**src/rtl/neonfox_mem_pkg.sv**
```systemverilog
// Shared types and constants for the NeonFox memory-port arbiter.
package neonfox_mem_pkg;

  // Identity of the port currently owning the SDRAM burst.
  typedef enum logic [1:0] {
    PORT_NONE = 2'd0,
    PORT_P1   = 2'd1,
    PORT_P2   = 2'd2,
    PORT_P3   = 2'd3
  } port_e;

  // Arbiter control states.
  typedef enum logic [1:0] {
    IDLE = 2'd0,
    BUSY = 2'd1,
    DONE = 2'd2
  } state_e;

  // Words per SDRAM burst.
  localparam int BURST_LEN = 4;

endpackage

```
**src/rtl/sdram_port_prio.sv**
```systemverilog
// Combinational priority picker: starved ports first (p2 before p1),
// otherwise fixed p3 > p2 > p1. Returns a one-hot grant {p3, p2, p1}.
module sdram_port_prio (
  input  logic       p1_req,
  input  logic       p2_req,
  input  logic       p3_req,
  input  logic       p1_starved,
  input  logic       p2_starved,
  output logic [2:0] grant
);

  // Priority chain; at most one grant bit set.
  always_comb begin
    grant = 3'b000;
    if (p2_req && p2_starved) begin
      grant = 3'b010;
    end else if (p1_req && p1_starved) begin
      grant = 3'b001;
    end else if (p3_req) begin
      grant = 3'b100;
    end else if (p2_req) begin
      grant = 3'b010;
    end else if (p1_req) begin
      grant = 3'b001;
    end
  end

endmodule

```
**src/rtl/sdram_port_arbiter.sv**
```systemverilog
// Three-port 4-word burst arbiter in front of the single-port SDRAM controller.
// Grants one port per burst, maps its address into SDRAM word space, routes the
// controller's per-word handshake to the winner and guards p1/p2 from starvation.
module sdram_port_arbiter
  import neonfox_mem_pkg::*;
#(
  parameter int                ADDR_W       = 24,
  parameter logic [ADDR_W-1:0] P3_BASE      = ADDR_W'(24'hFE0000),
  parameter int                STARVE_LIMIT = 8
) (
  input  logic              clk,
  input  logic              reset,
  input  logic              p1_req,
  input  logic [31:0]       p1_address,
  output logic              p1_ready,
  output logic [1:0]        p1_offset,
  input  logic              p2_req,
  input  logic              p2_wren,
  input  logic [31:0]       p2_address,
  input  logic [15:0]       p2_to_mem,
  output logic              p2_ready,
  output logic [1:0]        p2_offset,
  input  logic              p3_req,
  input  logic              p3_wren,
  input  logic [16:0]       p3_address,
  input  logic [15:0]       p3_to_mem,
  output logic              p3_ready,
  output logic [1:0]        p3_offset,
  output logic [15:0]       from_mem,
  output logic              mem_req,
  output logic              mem_wren,
  output logic [ADDR_W-1:0] mem_address,
  output logic [15:0]       mem_to_mem,
  input  logic              mem_ready,
  input  logic [1:0]        mem_offset,
  input  logic [15:0]       mem_data,
  output logic              proto_err
);

  localparam logic [3:0] LIMIT     = 4'(STARVE_LIMIT);
  localparam logic [1:0] LAST_BEAT = 2'(BURST_LEN - 1);

  state_e            state_q, state_d;
  port_e             grant_q, grant_d;
  logic [ADDR_W-1:0] addr_q, addr_d;
  logic              wren_q, wren_d;
  logic [1:0]        beat_q, beat_d;
  logic [3:0]        p1_cnt_q, p1_cnt_d;
  logic [3:0]        p2_cnt_q, p2_cnt_d;
  logic              proto_err_q, proto_err_d;

  logic [2:0]        pick;
  logic [ADDR_W-1:0] p1_map, p2_map, p3_map, p3_sum;
  logic [16:0]       p3_word;
  logic              unused_addr_bits;

  // Low two address bits are burst-internal and high bits beyond the SDRAM
  // word space have no meaning; fold them into a sink so they stay visible.
  assign unused_addr_bits = ^{p1_address, p2_address, p3_address[1:0]};

  // Burst base addresses, always aligned to a 4-word boundary.
  assign p1_map  = {p1_address[ADDR_W-1:2], 2'b00};
  assign p2_map  = {p2_address[ADDR_W-1:2], 2'b00};
  assign p3_word = {p3_address[16:2], 2'b00};
  assign p3_sum  = P3_BASE + ADDR_W'(p3_word);
  assign p3_map  = {p3_sum[ADDR_W-1:2], 2'b00};

  sdram_port_prio u_prio (
    .p1_req     (p1_req),
    .p2_req     (p2_req),
    .p3_req     (p3_req),
    .p1_starved (p1_cnt_q == LIMIT),
    .p2_starved (p2_cnt_q == LIMIT),
    .grant      (pick)
  );

  // Saturating increment for the lost-arbitration counters.
  function automatic logic [3:0] sat_inc(input logic [3:0] cnt);
    return (cnt >= LIMIT) ? cnt : cnt + 4'd1;
  endfunction

  // Next-state: grant decision in IDLE, beat counting in BUSY, one dead cycle in DONE.
  always_comb begin
    state_d     = state_q;
    grant_d     = grant_q;
    addr_d      = addr_q;
    wren_d      = wren_q;
    beat_d      = beat_q;
    p1_cnt_d    = p1_cnt_q;
    p2_cnt_d    = p2_cnt_q;
    // A beat outside a granted burst means the controller is out of step.
    proto_err_d = proto_err_q | (mem_ready & (state_q != BUSY));

    case (state_q)
      IDLE: begin
        if (|pick) begin
          state_d = BUSY;
          beat_d  = 2'd0;
          if (pick[2]) begin
            grant_d = PORT_P3;
            addr_d  = p3_map;
            wren_d  = p3_wren;
          end else if (pick[1]) begin
            grant_d = PORT_P2;
            addr_d  = p2_map;
            wren_d  = p2_wren;
          end else begin
            grant_d = PORT_P1;
            addr_d  = p1_map;
            wren_d  = 1'b0;   // program cache is read-only
          end
          p1_cnt_d = pick[0] ? 4'd0 : (p1_req ? sat_inc(p1_cnt_q) : p1_cnt_q);
          p2_cnt_d = pick[1] ? 4'd0 : (p2_req ? sat_inc(p2_cnt_q) : p2_cnt_q);
        end
      end
      BUSY: begin
        if (mem_ready) begin
          beat_d = beat_q + 2'd1;
          if (beat_q == LAST_BEAT) begin
            state_d = DONE;
          end
        end
      end
      DONE: begin
        // Give the finished master a cycle to drop req before re-arbitrating.
        state_d = IDLE;
        grant_d = PORT_NONE;
      end
      default: begin
        state_d = IDLE;
        grant_d = PORT_NONE;
      end
    endcase
  end

  // State and context registers; reset abandons any burst in flight.
  always_ff @(posedge clk or negedge reset) begin
    if (!reset) begin
      state_q     <= IDLE;
      grant_q     <= PORT_NONE;
      addr_q      <= '0;
      wren_q      <= 1'b0;
      beat_q      <= 2'd0;
      p1_cnt_q    <= 4'd0;
      p2_cnt_q    <= 4'd0;
      proto_err_q <= 1'b0;
    end else begin
      state_q     <= state_d;
      grant_q     <= grant_d;
      addr_q      <= addr_d;
      wren_q      <= wren_d;
      beat_q      <= beat_d;
      p1_cnt_q    <= p1_cnt_d;
      p2_cnt_q    <= p2_cnt_d;
      proto_err_q <= proto_err_d;
    end
  end

  // Output routing: everything is quiet unless a burst is in progress.
  always_comb begin
    mem_req     = 1'b0;
    mem_wren    = 1'b0;
    mem_address = '0;
    mem_to_mem  = 16'd0;
    from_mem    = 16'd0;
    p1_ready    = 1'b0;
    p1_offset   = 2'd0;
    p2_ready    = 1'b0;
    p2_offset   = 2'd0;
    p3_ready    = 1'b0;
    p3_offset   = 2'd0;
    proto_err   = proto_err_q;
    if (state_q == BUSY) begin
      mem_req     = 1'b1;
      mem_wren    = wren_q;
      mem_address = addr_q;
      from_mem    = mem_data;
      case (grant_q)
        PORT_P1: begin
          p1_ready  = mem_ready;
          p1_offset = mem_offset;
        end
        PORT_P2: begin
          p2_ready   = mem_ready;
          p2_offset  = mem_offset;
          mem_to_mem = p2_to_mem;
        end
        PORT_P3: begin
          p3_ready   = mem_ready;
          p3_offset  = mem_offset;
          mem_to_mem = p3_to_mem;
        end
        default: ;
      endcase
    end
  end

endmodule

```
**config.mk**
```make
export PLATFORM = ihp-sg13g2
export DESIGN_NAME = sdram_port_arbiter
export DESIGN_NICKNAME = d
export VERILOG_FILES = /design/src/rtl/neonfox_mem_pkg.sv /design/src/rtl/sdram_port_prio.sv /design/src/rtl/sdram_port_arbiter.sv
export SDC_FILE = /design/constraint.sdc
export NUM_CORES = 1
export LEC_CHECK = 0
export BUFFER_PORTS_ARGS = -buffer_cell sg13g2_buf_1
export CAP_MARGIN = 20
export CORE_MARGIN = 20
export CORE_UTILIZATION = 40
export CTS_CLUSTER_DIAMETER = 40
export DETAILED_ROUTE_END_ITERATION = 10
export PLACE_DENSITY = 0.8
export SLEW_MARGIN = 5
export SYNTH_ARGS = -nofsm -noshare
export SYNTH_HDL_FRONTEND = slang
export SYNTH_SLANG_ARGS = --single-unit
```
**constraint.sdc**
```tcl
create_clock -name clk -period 1.2 [get_ports clk]
set_input_delay 0.24 -clock clk [delete_from_list [all_inputs] [get_ports clk]]
set_output_delay 0.24 -clock clk [all_outputs]
set_load 0.05 [all_outputs]
```
# ---- Word level (Yosys, flattened, before mapping)
# Cells that the tools add are included.
dict set report op_classes {
  add_sub_neg 4
  n_lt_le_gt_ge 2
  n_eq_ne 13
  n_mux 44
  bitwise_logic 3
  reduce_logical 13
}
# op n
set ops {}
lappend ops {{$mux 24} 3}
lappend ops {{$mux 16} 2}
lappend ops {{$pmux 16 s2} 1}
lappend ops {{$mux 2} 14}
lappend ops {{$mux 4} 6}
lappend ops {{$add 18x18->19 const A} 1}
lappend ops {{$mux 3} 4}
lappend ops {{$pmux 2 s2} 3}
lappend ops {{$mux 1} 11}
lappend ops {{$ne 2x2->1 const B} 5}
lappend ops {{$add 4x1->4 const B} 2}
lappend ops {{$eq 4x4->1 const B} 2}
lappend ops {{$ge 4x4->1 const B} 2}
lappend ops {{$reduce_and 4->1} 2}
lappend ops {{$eq 2x2->1 const B} 3}
lappend ops {{$reduce_and 3->1} 2}
lappend ops {{$reduce_bool 2->1} 3}
lappend ops {{$eq 2x1->1 const B} 2}
lappend ops {{$reduce_and 2->1} 2}
lappend ops {{$reduce_or 3->1} 1}
lappend ops {{$add 2x1->2 const B} 1}
lappend ops {{$logic_and 1x1->1} 2}
lappend ops {{$logic_not 2->1} 1}
lappend ops {{$ne 2x1->1 const B} 1}
lappend ops {{3 further kinds} 3}
dict set report totals {
  register_bits 40
  input_bits 139
  output_inout_bits 68
  wordCells 87
}

# ---- Logic depth before layout (Yosys ltp)
# Gate-level depths: netlist of the first run.
dict set report logic_depth {
  ltp_word 9
  mapped_depth 8
  mapped_depth_nobuf 5
}

# ---- Modules after synthesis
# A second synthesis of the first run with hierarchy kept.
dict set report unflattened {
  cells_unflattened 355
  hier_area_um2 4847.9
}
# mod instances cells_per_inst area_each_um2 seq_area_each_um2
set by_module_without_submodules {}
lappend by_module_without_submodules {sdram_port_arbiter 1 345 4749.9 1861.6}
lappend by_module_without_submodules {sdram_port_prio 1 10 97.9 0.0}

# ---- Worst setup path before layout of the first run
# OpenSTA, ideal clock, no wires.
dict set report synth_path {
  kind {register to output}
  start {reg state_q[1]}
  end {out from_mem[10]}
  arrival_ns 1.030
  required_ns 0.960
  setup_slack_ns -0.070
  stages_incl_launch_ff 6
  n_path_buf 2
  path_cell_list {dfrbpq_1 nand2b_1 inv_1 buf_1 buf_1 and2_1}
}
dict set report synth_between {
  elab_chain_cells 2
}
# item line_no
set synth_rtl {}
lappend synth_rtl {{from (decl)} sdram_port_arbiter.sv:43} ;# state_e state_q, state_d;
lappend synth_rtl {{from (signal assigned)} sdram_port_arbiter.sv:148} ;# state_q <= state_d;
lappend synth_rtl {{$eq 2x1->1} sdram_port_arbiter.sv:173} ;# if (state_q == BUSY) begin
lappend synth_rtl {{$mux 16} sdram_port_arbiter.sv:173}
lappend synth_rtl {{to (decl)} sdram_port_arbiter.sv:29} ;# output logic [15:0] from_mem,
# Every way passes these cells.

# ---- Worst setup path after layout of the first run
dict set report layout_path {
  start {reg state_q[1]}
  end {out mem_address[22]}
}
dict set report layout_between {
  elab_chain_cells 2
}
# item line_no
set layout_rtl {}
lappend layout_rtl {{$eq 2x1->1} sdram_port_arbiter.sv:173}
lappend layout_rtl {{$mux 24} sdram_port_arbiter.sv:173}
lappend layout_rtl {{to (decl)} sdram_port_arbiter.sv:32} ;# output logic [ADDR_W-1:0] mem_address,
# Every way passes these cells.

==> results by group, run 1 <==
Global routing
  • Number of global-route vias before repair: 3616
  • Grt ovf: 0
  • Initial antenna violation count: 0
  • Most used routing layer: Metal2
  • GRT Metal4 Usage: 0.0386%
  • GR Util Metal2: 27.6%
  • Total Routing Usage GR: 9.31%
  • Metal3 GRT Util: 11.6%
  • Largest net degree at the start of global routing: 9
  • First-pass GRT wire length: 25100 um

Min path
  • Hold depth: 3
  • Hold Path Class: in -> reg

Timing
  • RSZ-0062 raised after global routing: yes
  • Worst slew margin: 90.2%
  • Slew Limit Fails: 0
  • Slew @ Worst Pin: 0.245 ns
  • Final worst slack: -0.0286 ns
  • Final setup vio count: 32
  • Final Cycle Share: 102%
  • Final Hold Fails: 0
  • Max Clock Skew: 0.00712 ns
  • Pins over their fanout limit: 0
  • Post-route minimum period: 1.23 ns
  • Fmax: 814 MHz

Run status
  • Status: finished, violations left
  • Violated checks: setup timing

Critical path
  • Slowest CP cell: dfrbpq_2
  • Worst path cell trace: nand2b_2 > buf_4 > buf_8 > buf_8 > nor2_2 > buf_8
  • Arrival @ worst endpoint: 0.99 ns
  • Worst Path Max Fanout: 6
  • Top delay family on crit path: buffers and inverters
  • Worst EP required: 0.96 ns
  • Crit. End Element: output port
  • Critical Path Source Type: flop
  • Setup CP Type: reg -> out
  • Max incr delay on CP: 0.19 ns
  • CP Buf/Inv Count: 4
  • Worst path most repeated cell: buf_8
  • Crit path depth: 6
  • Cell depth of the worst flop-to-flop path: 7

Synth
  • Register area share after synthesis: 35.5%
  • Simple-Gate Fraction of Synth Area: 41.3%
  • Average size of a mapped cell: 13.1 um^2
  • Post-synthesis mux area share: 0.346%
  • Share of the synthesized area in the top cell type: 35.5%
  • Top-count cell post-synth: and2_1
  • Ys flop type: dfrbpq_1
  • Syn Inst Count: 400
  • YS warnings: 1
  • Synth top area cells: dfrbpq_1 36%, and2_1 10%, o21ai_1 7.4%, nand3b_1 7.3%, nand2b_1 6.2%
  • Main combinational cell family by area after synthesis: simple AND/OR/NAND/NOR gates
  • Cell taking the most area after synthesis: dfrbpq_1
  • Yosys reg bits: 38
  • Post-synth top cells: 58 x and2_1, 43 x o21ai_1, 38 x dfrbpq_1
  • Mapped Area: 5240 um^2
  • Unique masters post-synth: 30
  • Xor-xnor portion of the synthesized cell area: 0%
  • Compound-Gate Fraction of Synth Area: 15.9%

Detailed routing
  • Total Wirelength: 17500 um
  • 1st-iter DRT viols: 172
  • Metal2 WL: 10500 um
  • Post-route DRC: 0
  • DR WL/cell: 27.3 um
  • DR WL Metal3: 6150 um
  • Vias: 3734
  • DRT antenna net count: 0
  • Vias/cell: 5.83
  • DR WL Metal4: 753 um
  • Pre-antenna DRT Iters: 4

Floorplan
  • Die area: 23900 um^2
  • Die width: 154 um
  • # Taps: 0
  • Rows: 29
  • Initial Util: 41.8%
  • Chip height: 154 um
  • Num ports: 207
  • CORE AREA: 12500 um^2

Power
  • Power Dens Cells: 1060 nW/um^2
  • Int Pwr: 5.48 mW
  • Sequential fraction of design power: 29.2%
  • LEAKAGE: 342 nW
  • Comb pwr share: 64.6%
  • Clock power share: 6.3%
  • Net switching power: 3.64 mW
  • Worst vdd ir: 12100 uV
  • Power, Total: 9.11 mW
  • Sw frac: 39.9%

Clock network
  • Root Buffer: buf_4
  • Clock buffer depth: 2
  • Cts bufs inserted: 9
  • Clock latency on the worst-skew pair: 0.23 ns
  • Clk slew on worst S/H paths: 0.04 ns
  • H-Tree Depth: 3
  • CTS tree: built
  • CTS Sinks: 38

Placed design
  • Final Wtd Congestion: 0.577
  • Dpl hpwl: 14200 um
  • I/O Buffers: 182

Cells and area
  • Post-layout utilization of the core: 68.4%
  • Layout area overhead: 63.6%
  • Layout cell share with drive strength beyond 1: 28.3%
  • Antenna diodes: 0
  • Fill cells: 585
  • Nets@finish: 779

Job
  • Max-cap viol count: 0
[worst paths after layout]
kind	slack (ns)	from	to
setup / recovery	-0.03	state_q[1]$_DFFE_PN0P_	mem_address[22]
hold / removal	0.23	p2_address[19]	addr_q[19]$_DFFE_PN0P_
setup reg to reg	0.01	p2_cnt_q[1]$_DFFE_PN0P_	addr_q[4]$_DFFE_PN0P_
hold reg to reg	0.29	addr_q[7]$_DFFE_PN0P_	addr_q[7]$_DFFE_PN0P_
max in group asynchronous	0.57	reset	p1_cnt_q[0]$_DFFE_PN0P_
min in group asynchronous	0.33	reset	addr_q[10]$_DFFE_PN0P_
[metrics by stage]
stage               setup WS [ns]  hold WS [ns]  cell area (um^2)  instances  setup TNS (ns)
CTS                       -0.0229         0.219              8310        628          -0.519
global placement          0.00335         0.271              7830        613               0
detailed placement        -0.0630         0.276              7830        613          -0.354
global route              -0.0881         0.225              8570        640           -4.32
floorplan                 -0.0273         0.262              5250        401          -0.218
finish                    -0.0286         0.227              8570        640          -0.241
[metal layers]
layer,up-vias,part of all wire [%]
Metal1,1875,-
Metal2,1725,60
Metal3,134,35
Metal4,0,4.3
Metal5,-,0
[power groups by stage]
stage,sequential (mW),combinational [mW],clock [mW]
5_1_grt,2.69,6.18,0.639
3_3_place_gp,2.63,4.95,0
2_1_floorplan,2.58,2.79,0
6_report,2.66,5.88,0.573
3_5_place_dp,2.65,5.05,0
4_1_cts,2.64,5.57,0.582
[state kept, by name, indices dropped and copies added, names as in the netlist]
register	count
p1_cnt_q	4
beat_q	2
addr_q	22
wren_q	1
p2_cnt_q	4
proto_err	1
grant_q	2
state_q	2
[worst min-delay path: stages]
cell and delay, ns:
buf_1 0.05, a22oi_1 0.07, a22oi_1 0.05
[final cells by class]
class                           instances  area [um^2]  share of cell area [%]
Inverter                               13         78.0                   0.911
Multi-Input combinational cell        319         3160                    36.9
Tie cell                                2         14.5                   0.169
Timing Repair Buffer                  257         3300                    38.5
Clock inverter                          2         10.9                   0.127
Clock buffer                            9          131                    1.52
Sequential cell                        38         1870                    21.9
[kinds of logic (layout without fill, tap and decap cells)]
group	after synthesis	in the layout
simple gates	232	232
compound gates	86	86
other cells	1	2
flops	38	38
buf+inv	42	281
mux	1	1
[repair_timing]
item,in CTS,in global routing
setup endpoints to repair,64,86
setup buffers,4,12
pin swaps,38,14
cloned,0,0
resized for setup,78,33
hold buffers,0,0
[layout by cell type, fill, tap and decap left out, drive strengths merged, types with 2 or more instances in the layout]
cell and instances:
nand4 19, and2 58, tielo 2, a21o 4
buf 266, nand2 31, and3 2, nor2 38
inv 15, nand3b 30, nor3 4, a21oi 22
nand3 4, o21ai 43, nand2b 36, dfrbpq 38
a22oi 17, nor2b 6, nor4 2
Note: power is estimated with default switching activity, not from simulation.
==> run 2, diff against run 1 <==
==> constraint.sdc (replaced) <==
create_clock -name clk -period 1.25 [get_ports clk]
set_input_delay 0.25 -clock clk [delete_from_list [all_inputs] [get_ports clk]]
set_output_delay 0.25 -clock clk [all_outputs]
set_load 0.05 [all_outputs]
==> results by group, run 2 (synthesized netlist as in run 1, its figures left out) <==
Timing
  • Final setup TNS: 0 ns
  • Pins over their fanout limit: 0
  • Final Hold Fails: 0
  • Hold WS: 0.245 ns
  • Slew Limit Fails: 0
  • Final Cycle Share: 99.7%
  • Post-route minimum period: 1.25 ns
  • Final setup vio count: 0
  • RSZ-0062 raised after global routing: yes
  • Slew @ Worst Pin: 0.267 ns
  • Max Clock Skew: 0.00940 ns
  • Worst slew margin: 89.3%
  • Fmax: 802 MHz

Critical path
  • Worst EP required: 1.00 ns
  • R2R Setup Slk: 0.03 ns
  • CP startpoint: state_q[1]$_DFFE_PN0P_
  • Worst path most repeated cell: buf_8
  • Critical Path Source Type: flop
  • Max incr delay on CP: 0.19 ns
  • Worst path cell trace: nand2b_2 > inv_4 > nand2_2 > buf_8 > nor2_2 > buf_8
  • Setup CP Type: reg -> out
  • FF-to-FF Start: p2_cnt_q[2]$_DFFE_PN0P_
  • Slowest CP cell: dfrbpq_2
  • Arrival @ worst endpoint: 1.00 ns
  • Crit. End Element: output port
  • Worst Path Max Fanout: 8

Power
  • Worst vdd ir: 17400 uV
  • Power, Total: 8.47 mW
  • Power Dens Cells: 1030 nW/um^2
  • LEAKAGE: 357 nW

Cells and area
  • Largest Register: addr_q
  • Nets@finish: 758
  • Final Cell Area: 8220 um^2
  • Commonest non-fill, non-tap cell in the layout: buf_1
  • Most frequent cells in the layout: 143 x buf_1, 72 x buf_8, 56 x and2_1
  • Layout cell share with drive strength beyond 1: 25.0%
  • Layout area overhead: 57.0%
  • Max reg flops: 22
  • Post-layout utilization of the core: 65.7%
  • Antenna diodes: 0
  • Largest regs: addr_q (22), p1_cnt_q (4), p2_cnt_q (4)

Job
  • Max-cap viol count: 0

Clock network
  • Clock buffer depth: 2
  • Cts bufs inserted: 9
  • CTS Sinks: 38
  • Hold_buf cts: 0
  • Root Buffer: buf_4
  • Clk slew on worst S/H paths: 0.05 ns
  • H-Tree Depth: 3
  • Clock latency on the worst-skew pair: 0.22 ns
  • CTS tree: built

Detailed routing
  • DR WL Metal3: 6050 um
  • DR WL Metal4: 1010 um
  • Metal2 WL: 9810 um
  • Post-route DRC: 0
  • 1st-iter DRT viols: 198
  • Pre-antenna DRT Iters: 4
  • Max layer used: Metal4
  • Vias/cell: 5.80
  • DR WL/cell: 27.3 um
  • Total Wirelength: 16900 um
  • Vias: 3589
  • DRT antenna net count: 0

Placed design
  • Dpl hpwl: 14200 um
  • Final Wtd Congestion: 0.568
  • Area post-placement: 7680 um^2
  • I/O Buffers: 182

Floorplan
  • Initial Util: 41.8%
  • Die area: 23900 um^2
  • Rows: 29
  • Chip height: 154 um
  • Die width: 154 um
  • # Taps: 0
  • CORE AREA: 12500 um^2
  • Num ports: 207

Min path
  • Min-delay src: p2_wren
  • Hold Path Class: in -> reg

Global routing
  • Grt ovf: 0
  • Number of global-route vias before repair: 3484
  • First-pass GRT wire length: 24900 um
  • Largest net degree at the start of global routing: 9
  • Total Routing Usage GR: 9.25%
  • Initial antenna violation count: 0

Run status
  • Status: completed
run 2: critical path, delay by kind of cell (launching register included):
kind	cells	cell delay [ns]
buf+inv	3	0.28
flops	1	0.19
simple gates	3	0.30
run 2: final timing paths:
path                       cells after the start                endpoint
max in group asynchronous                      3   addr_q[3]$_DFFE_PN0P_
hold / removal                                 3      wren_q$_DFFE_PN0P_
min in group asynchronous                      1  addr_q[14]$_DFFE_PN0P_
setup / recovery                               6           mem_to_mem[6]
setup reg to reg                               8  addr_q[16]$_DFFE_PN0P_
hold reg to reg                                1     proto_err$_DFF_PN0_
run 2: through the flow:
step,setup slack (ns),std cells
2_1_floorplan,0.0127,401
3_3_place_gp,0.00414,604
3_5_place_dp,-0.111,604
4_1_cts,-0.0243,617
5_1_grt,-0.0681,619
6_report,0.00355,619
run 2: area by class of cell:
class / count / area (um^2)
flip-flops and latches: 38 / 1870
clock buffers: 9 / 131
repair buffers: 236 / 2960
inverters: 13 / 78.0
clock inverters: 2 / 10.9
multi-input cells: 319 / 3160
tie cells: 2 / 14.5
fillers: 603 / 4300
run 2: where the power goes:
part           switching (mW)  total (mW)  internal [mW]
Sequential              0.209        2.54           2.33
Clock                   0.285       0.554          0.269
Combinational            2.93        5.38           2.45
run 2: what timing repair did:
item	CTS	global route
pin swaps	18	10
setup buffers	2	2
resized for setup	69	19
setup endpoints to repair	66	81
run 2: per-layer routing:
metal / vias to the layer above / track usage [%]
Metal4: 0 / 0.212
Metal1: 1829 / -
Metal5: - / 0
Metal2: 1582 / 27.1
Metal3: 178 / 11.7
==> run 3, diff against run 2 <==
--- a/config.mk
+++ b/config.mk
@@ -11,7 +11,7 @@
 export CORE_UTILIZATION = 40
 export CTS_CLUSTER_DIAMETER = 40
 export DETAILED_ROUTE_END_ITERATION = 10
-export PLACE_DENSITY = 0.8
+export PLACE_DENSITY = 0.78
 export SLEW_MARGIN = 5
 export SYNTH_ARGS = -nofsm -noshare
 export SYNTH_HDL_FRONTEND = slang
==> results by group, run 3 (synthesized netlist as in run 1, its figures left out) <==
Placed design
  • Area post-placement: 7770 um^2
  • Placed cells: 610
  • Final Wtd Congestion: 0.590
  • Dpl hpwl: 13700 um
  • Dpl ws: -0.0301 ns
  • I/O Buffers: 182

Power
  • LEAKAGE: 338 nW
  • Power Dens Cells: 1040 nW/um^2
  • Power, Total: 8.76 mW
  • Worst vdd ir: 26000 uV

Cells and area
  • Fill cells: 623
  • Max reg flops: 22
  • Most frequent cells in the layout: 143 x buf_1, 75 x buf_8, 53 x and2_1
  • Register Area: 1870 um^2
  • Largest regs: addr_q (22), p1_cnt_q (4), p2_cnt_q (4)
  • Nets@finish: 768
  • Antenna diodes: 0
  • Multi-input gate area: 3160 um^2
  • Largest Register: addr_q
  • Post-layout utilization of the core: 67.5%
  • Final Cell Area: 8450 um^2
  • Commonest non-fill, non-tap cell in the layout: buf_1
  • Layout cell share with drive strength beyond 1: 26.7%
  • Layout area overhead: 61.3%
  • Final std cells w/o fill: 629

Critical path
  • Worst Path Max Fanout: 7
  • Top delay family on crit path: buffers and inverters
  • Slowest CP cell: dfrbpq_2
  • Arrival @ worst endpoint: 0.99 ns
  • R2R Setup Slk: 0.06 ns
  • Crit path depth: 6
  • CP Buf/Inv Count: 4
  • Setup CP Type: reg -> out
  • R2R Path End: addr_q[20]$_DFFE_PN0P_
  • Max incr delay on CP: 0.19 ns
  • Crit. End Element: output port
  • Crit path to: mem_address[5]
  • CP startpoint: state_q[1]$_DFFE_PN0P_
  • Worst EP required: 1.00 ns
  • Cell depth of the worst flop-to-flop path: 7
  • Worst path most repeated cell: buf_8
  • Critical Path Source Type: flop
  • Worst path cell trace: nand2b_1 > inv_2 > buf_8 > buf_16 > and2_1 > buf_8
  • FF-to-FF Start: p1_cnt_q[0]$_DFFE_PN0P_

Clock network
  • Clock buffer depth: 2
  • H-Tree Depth: 3
  • CTS tree: built
  • Cts bufs inserted: 9
  • Hold_buf cts: 0
  • Clock latency on the worst-skew pair: 0.23 ns
  • CTS Sinks: 38
  • Clk slew on worst S/H paths: 0.04 ns
  • Root Buffer: buf_4

Detailed routing
  • DR WL/cell: 25.9 um
  • Vias: 3506
  • Vias/cell: 5.57
  • Pre-antenna DRT Iters: 4
  • Max layer used: Metal4
  • DRT antenna net count: 0
  • Total Wirelength: 16300 um
  • DR WL Metal3: 7000 um
  • Post-route DRC: 0
  • DR WL Metal4: 385 um
  • 1st-iter DRT viols: 216
  • Metal2 WL: 8920 um

Global routing
  • First-pass GRT wire length: 23800 um
  • Grt ovf: 0
  • Largest net degree at the start of global routing: 9
  • Initial antenna violation count: 0
  • Number of global-route vias before repair: 3512
  • Total Routing Usage GR: 8.77%

Floorplan
  • # Taps: 0
  • Die area: 23900 um^2
  • Rows: 29
  • Chip height: 154 um
  • Die width: 154 um
  • Initial Util: 41.8%
  • Num ports: 207
  • CORE AREA: 12500 um^2

Timing
  • Pins over their fanout limit: 0
  • Worst slew margin: 91.0%
  • Final setup vio count: 0
  • Post-route minimum period: 1.24 ns
  • Final setup TNS: 0 ns
  • Slew Limit Fails: 0
  • RSZ-0062 raised after global routing: yes
  • Hold WS: 0.241 ns
  • Final worst slack: 0.00720 ns
  • Fmax: 805 MHz
  • Max Clock Skew: 0.00444 ns
  • Final Hold Fails: 0
  • Final Cycle Share: 99.4%
  • Slew @ Worst Pin: 0.227 ns

Run status
  • Status: completed

Min path
  • Hold Path Class: in -> reg

Job
  • Max-cap viol count: 0
-- run 3: cell types whose count changed in the layout (fill, tap and decap cells not counted), sizes merged --
cell  before  now
buf      245  255
-- run 3: timing repair --
action / CTS / global route
setup buffers: 3 / 5
pin swaps: 9 / 22
resized for setup: 57 / 41
endpoints found under the setup margin: 60 / 71
-- run 3: cell type report --
type                    instances  share of cell area [%]
inverters                      13                   0.880
clock inverters                 2                   0.129
repair buffers                246                    37.7
flip-flops and latches         38                    22.1
clock buffers                   9                    1.55
tie cells                       2                   0.172
multi-input cells             319                    37.4
-- run 3: worst min-delay path by stage --
stage | from | endpoint | slack (ns) | depth (start not counted)
floorplan | addr_q[10]$_DFFE_PN0P_ | addr_q[10]$_DFFE_PN0P_ | 0.26 | 2
detailed placement | wren_q$_DFFE_PN0P_ | wren_q$_DFFE_PN0P_ | 0.27 | 2
global placement | proto_err$_DFF_PN0_ | proto_err$_DFF_PN0_ | 0.27 | 1
finish | p2_address[17] | addr_q[17]$_DFFE_PN0P_ | 0.24 | 3
CTS | p2_address[17] | addr_q[17]$_DFFE_PN0P_ | 0.24 | 3
global route | p2_address[18] | addr_q[18]$_DFFE_PN0P_ | 0.24 | 3
-- run 3: routing by layer --
layer / up-vias / track usage [%]
Metal5: - / 0
Metal4: 0 / 0
Metal3: 77 / 13.4
Metal2: 1580 / 22.9
Metal1: 1849 / -
-- run 3: worst min-delay path, delay by kind of cell --
family,cells,cell delay (ns)
AO/OA/AOI/OAI,2,0.12
buffers and inverters,1,0.05
-- run 3: power by group --
group / total, mW / internal (mW) / switching, mW
clock network: 0.542 / 0.268 / 0.274
registers: 2.55 / 2.33 / 0.222
logic: 5.66 / 2.73 / 2.93
total: 8.76 / 5.33 / 3.43
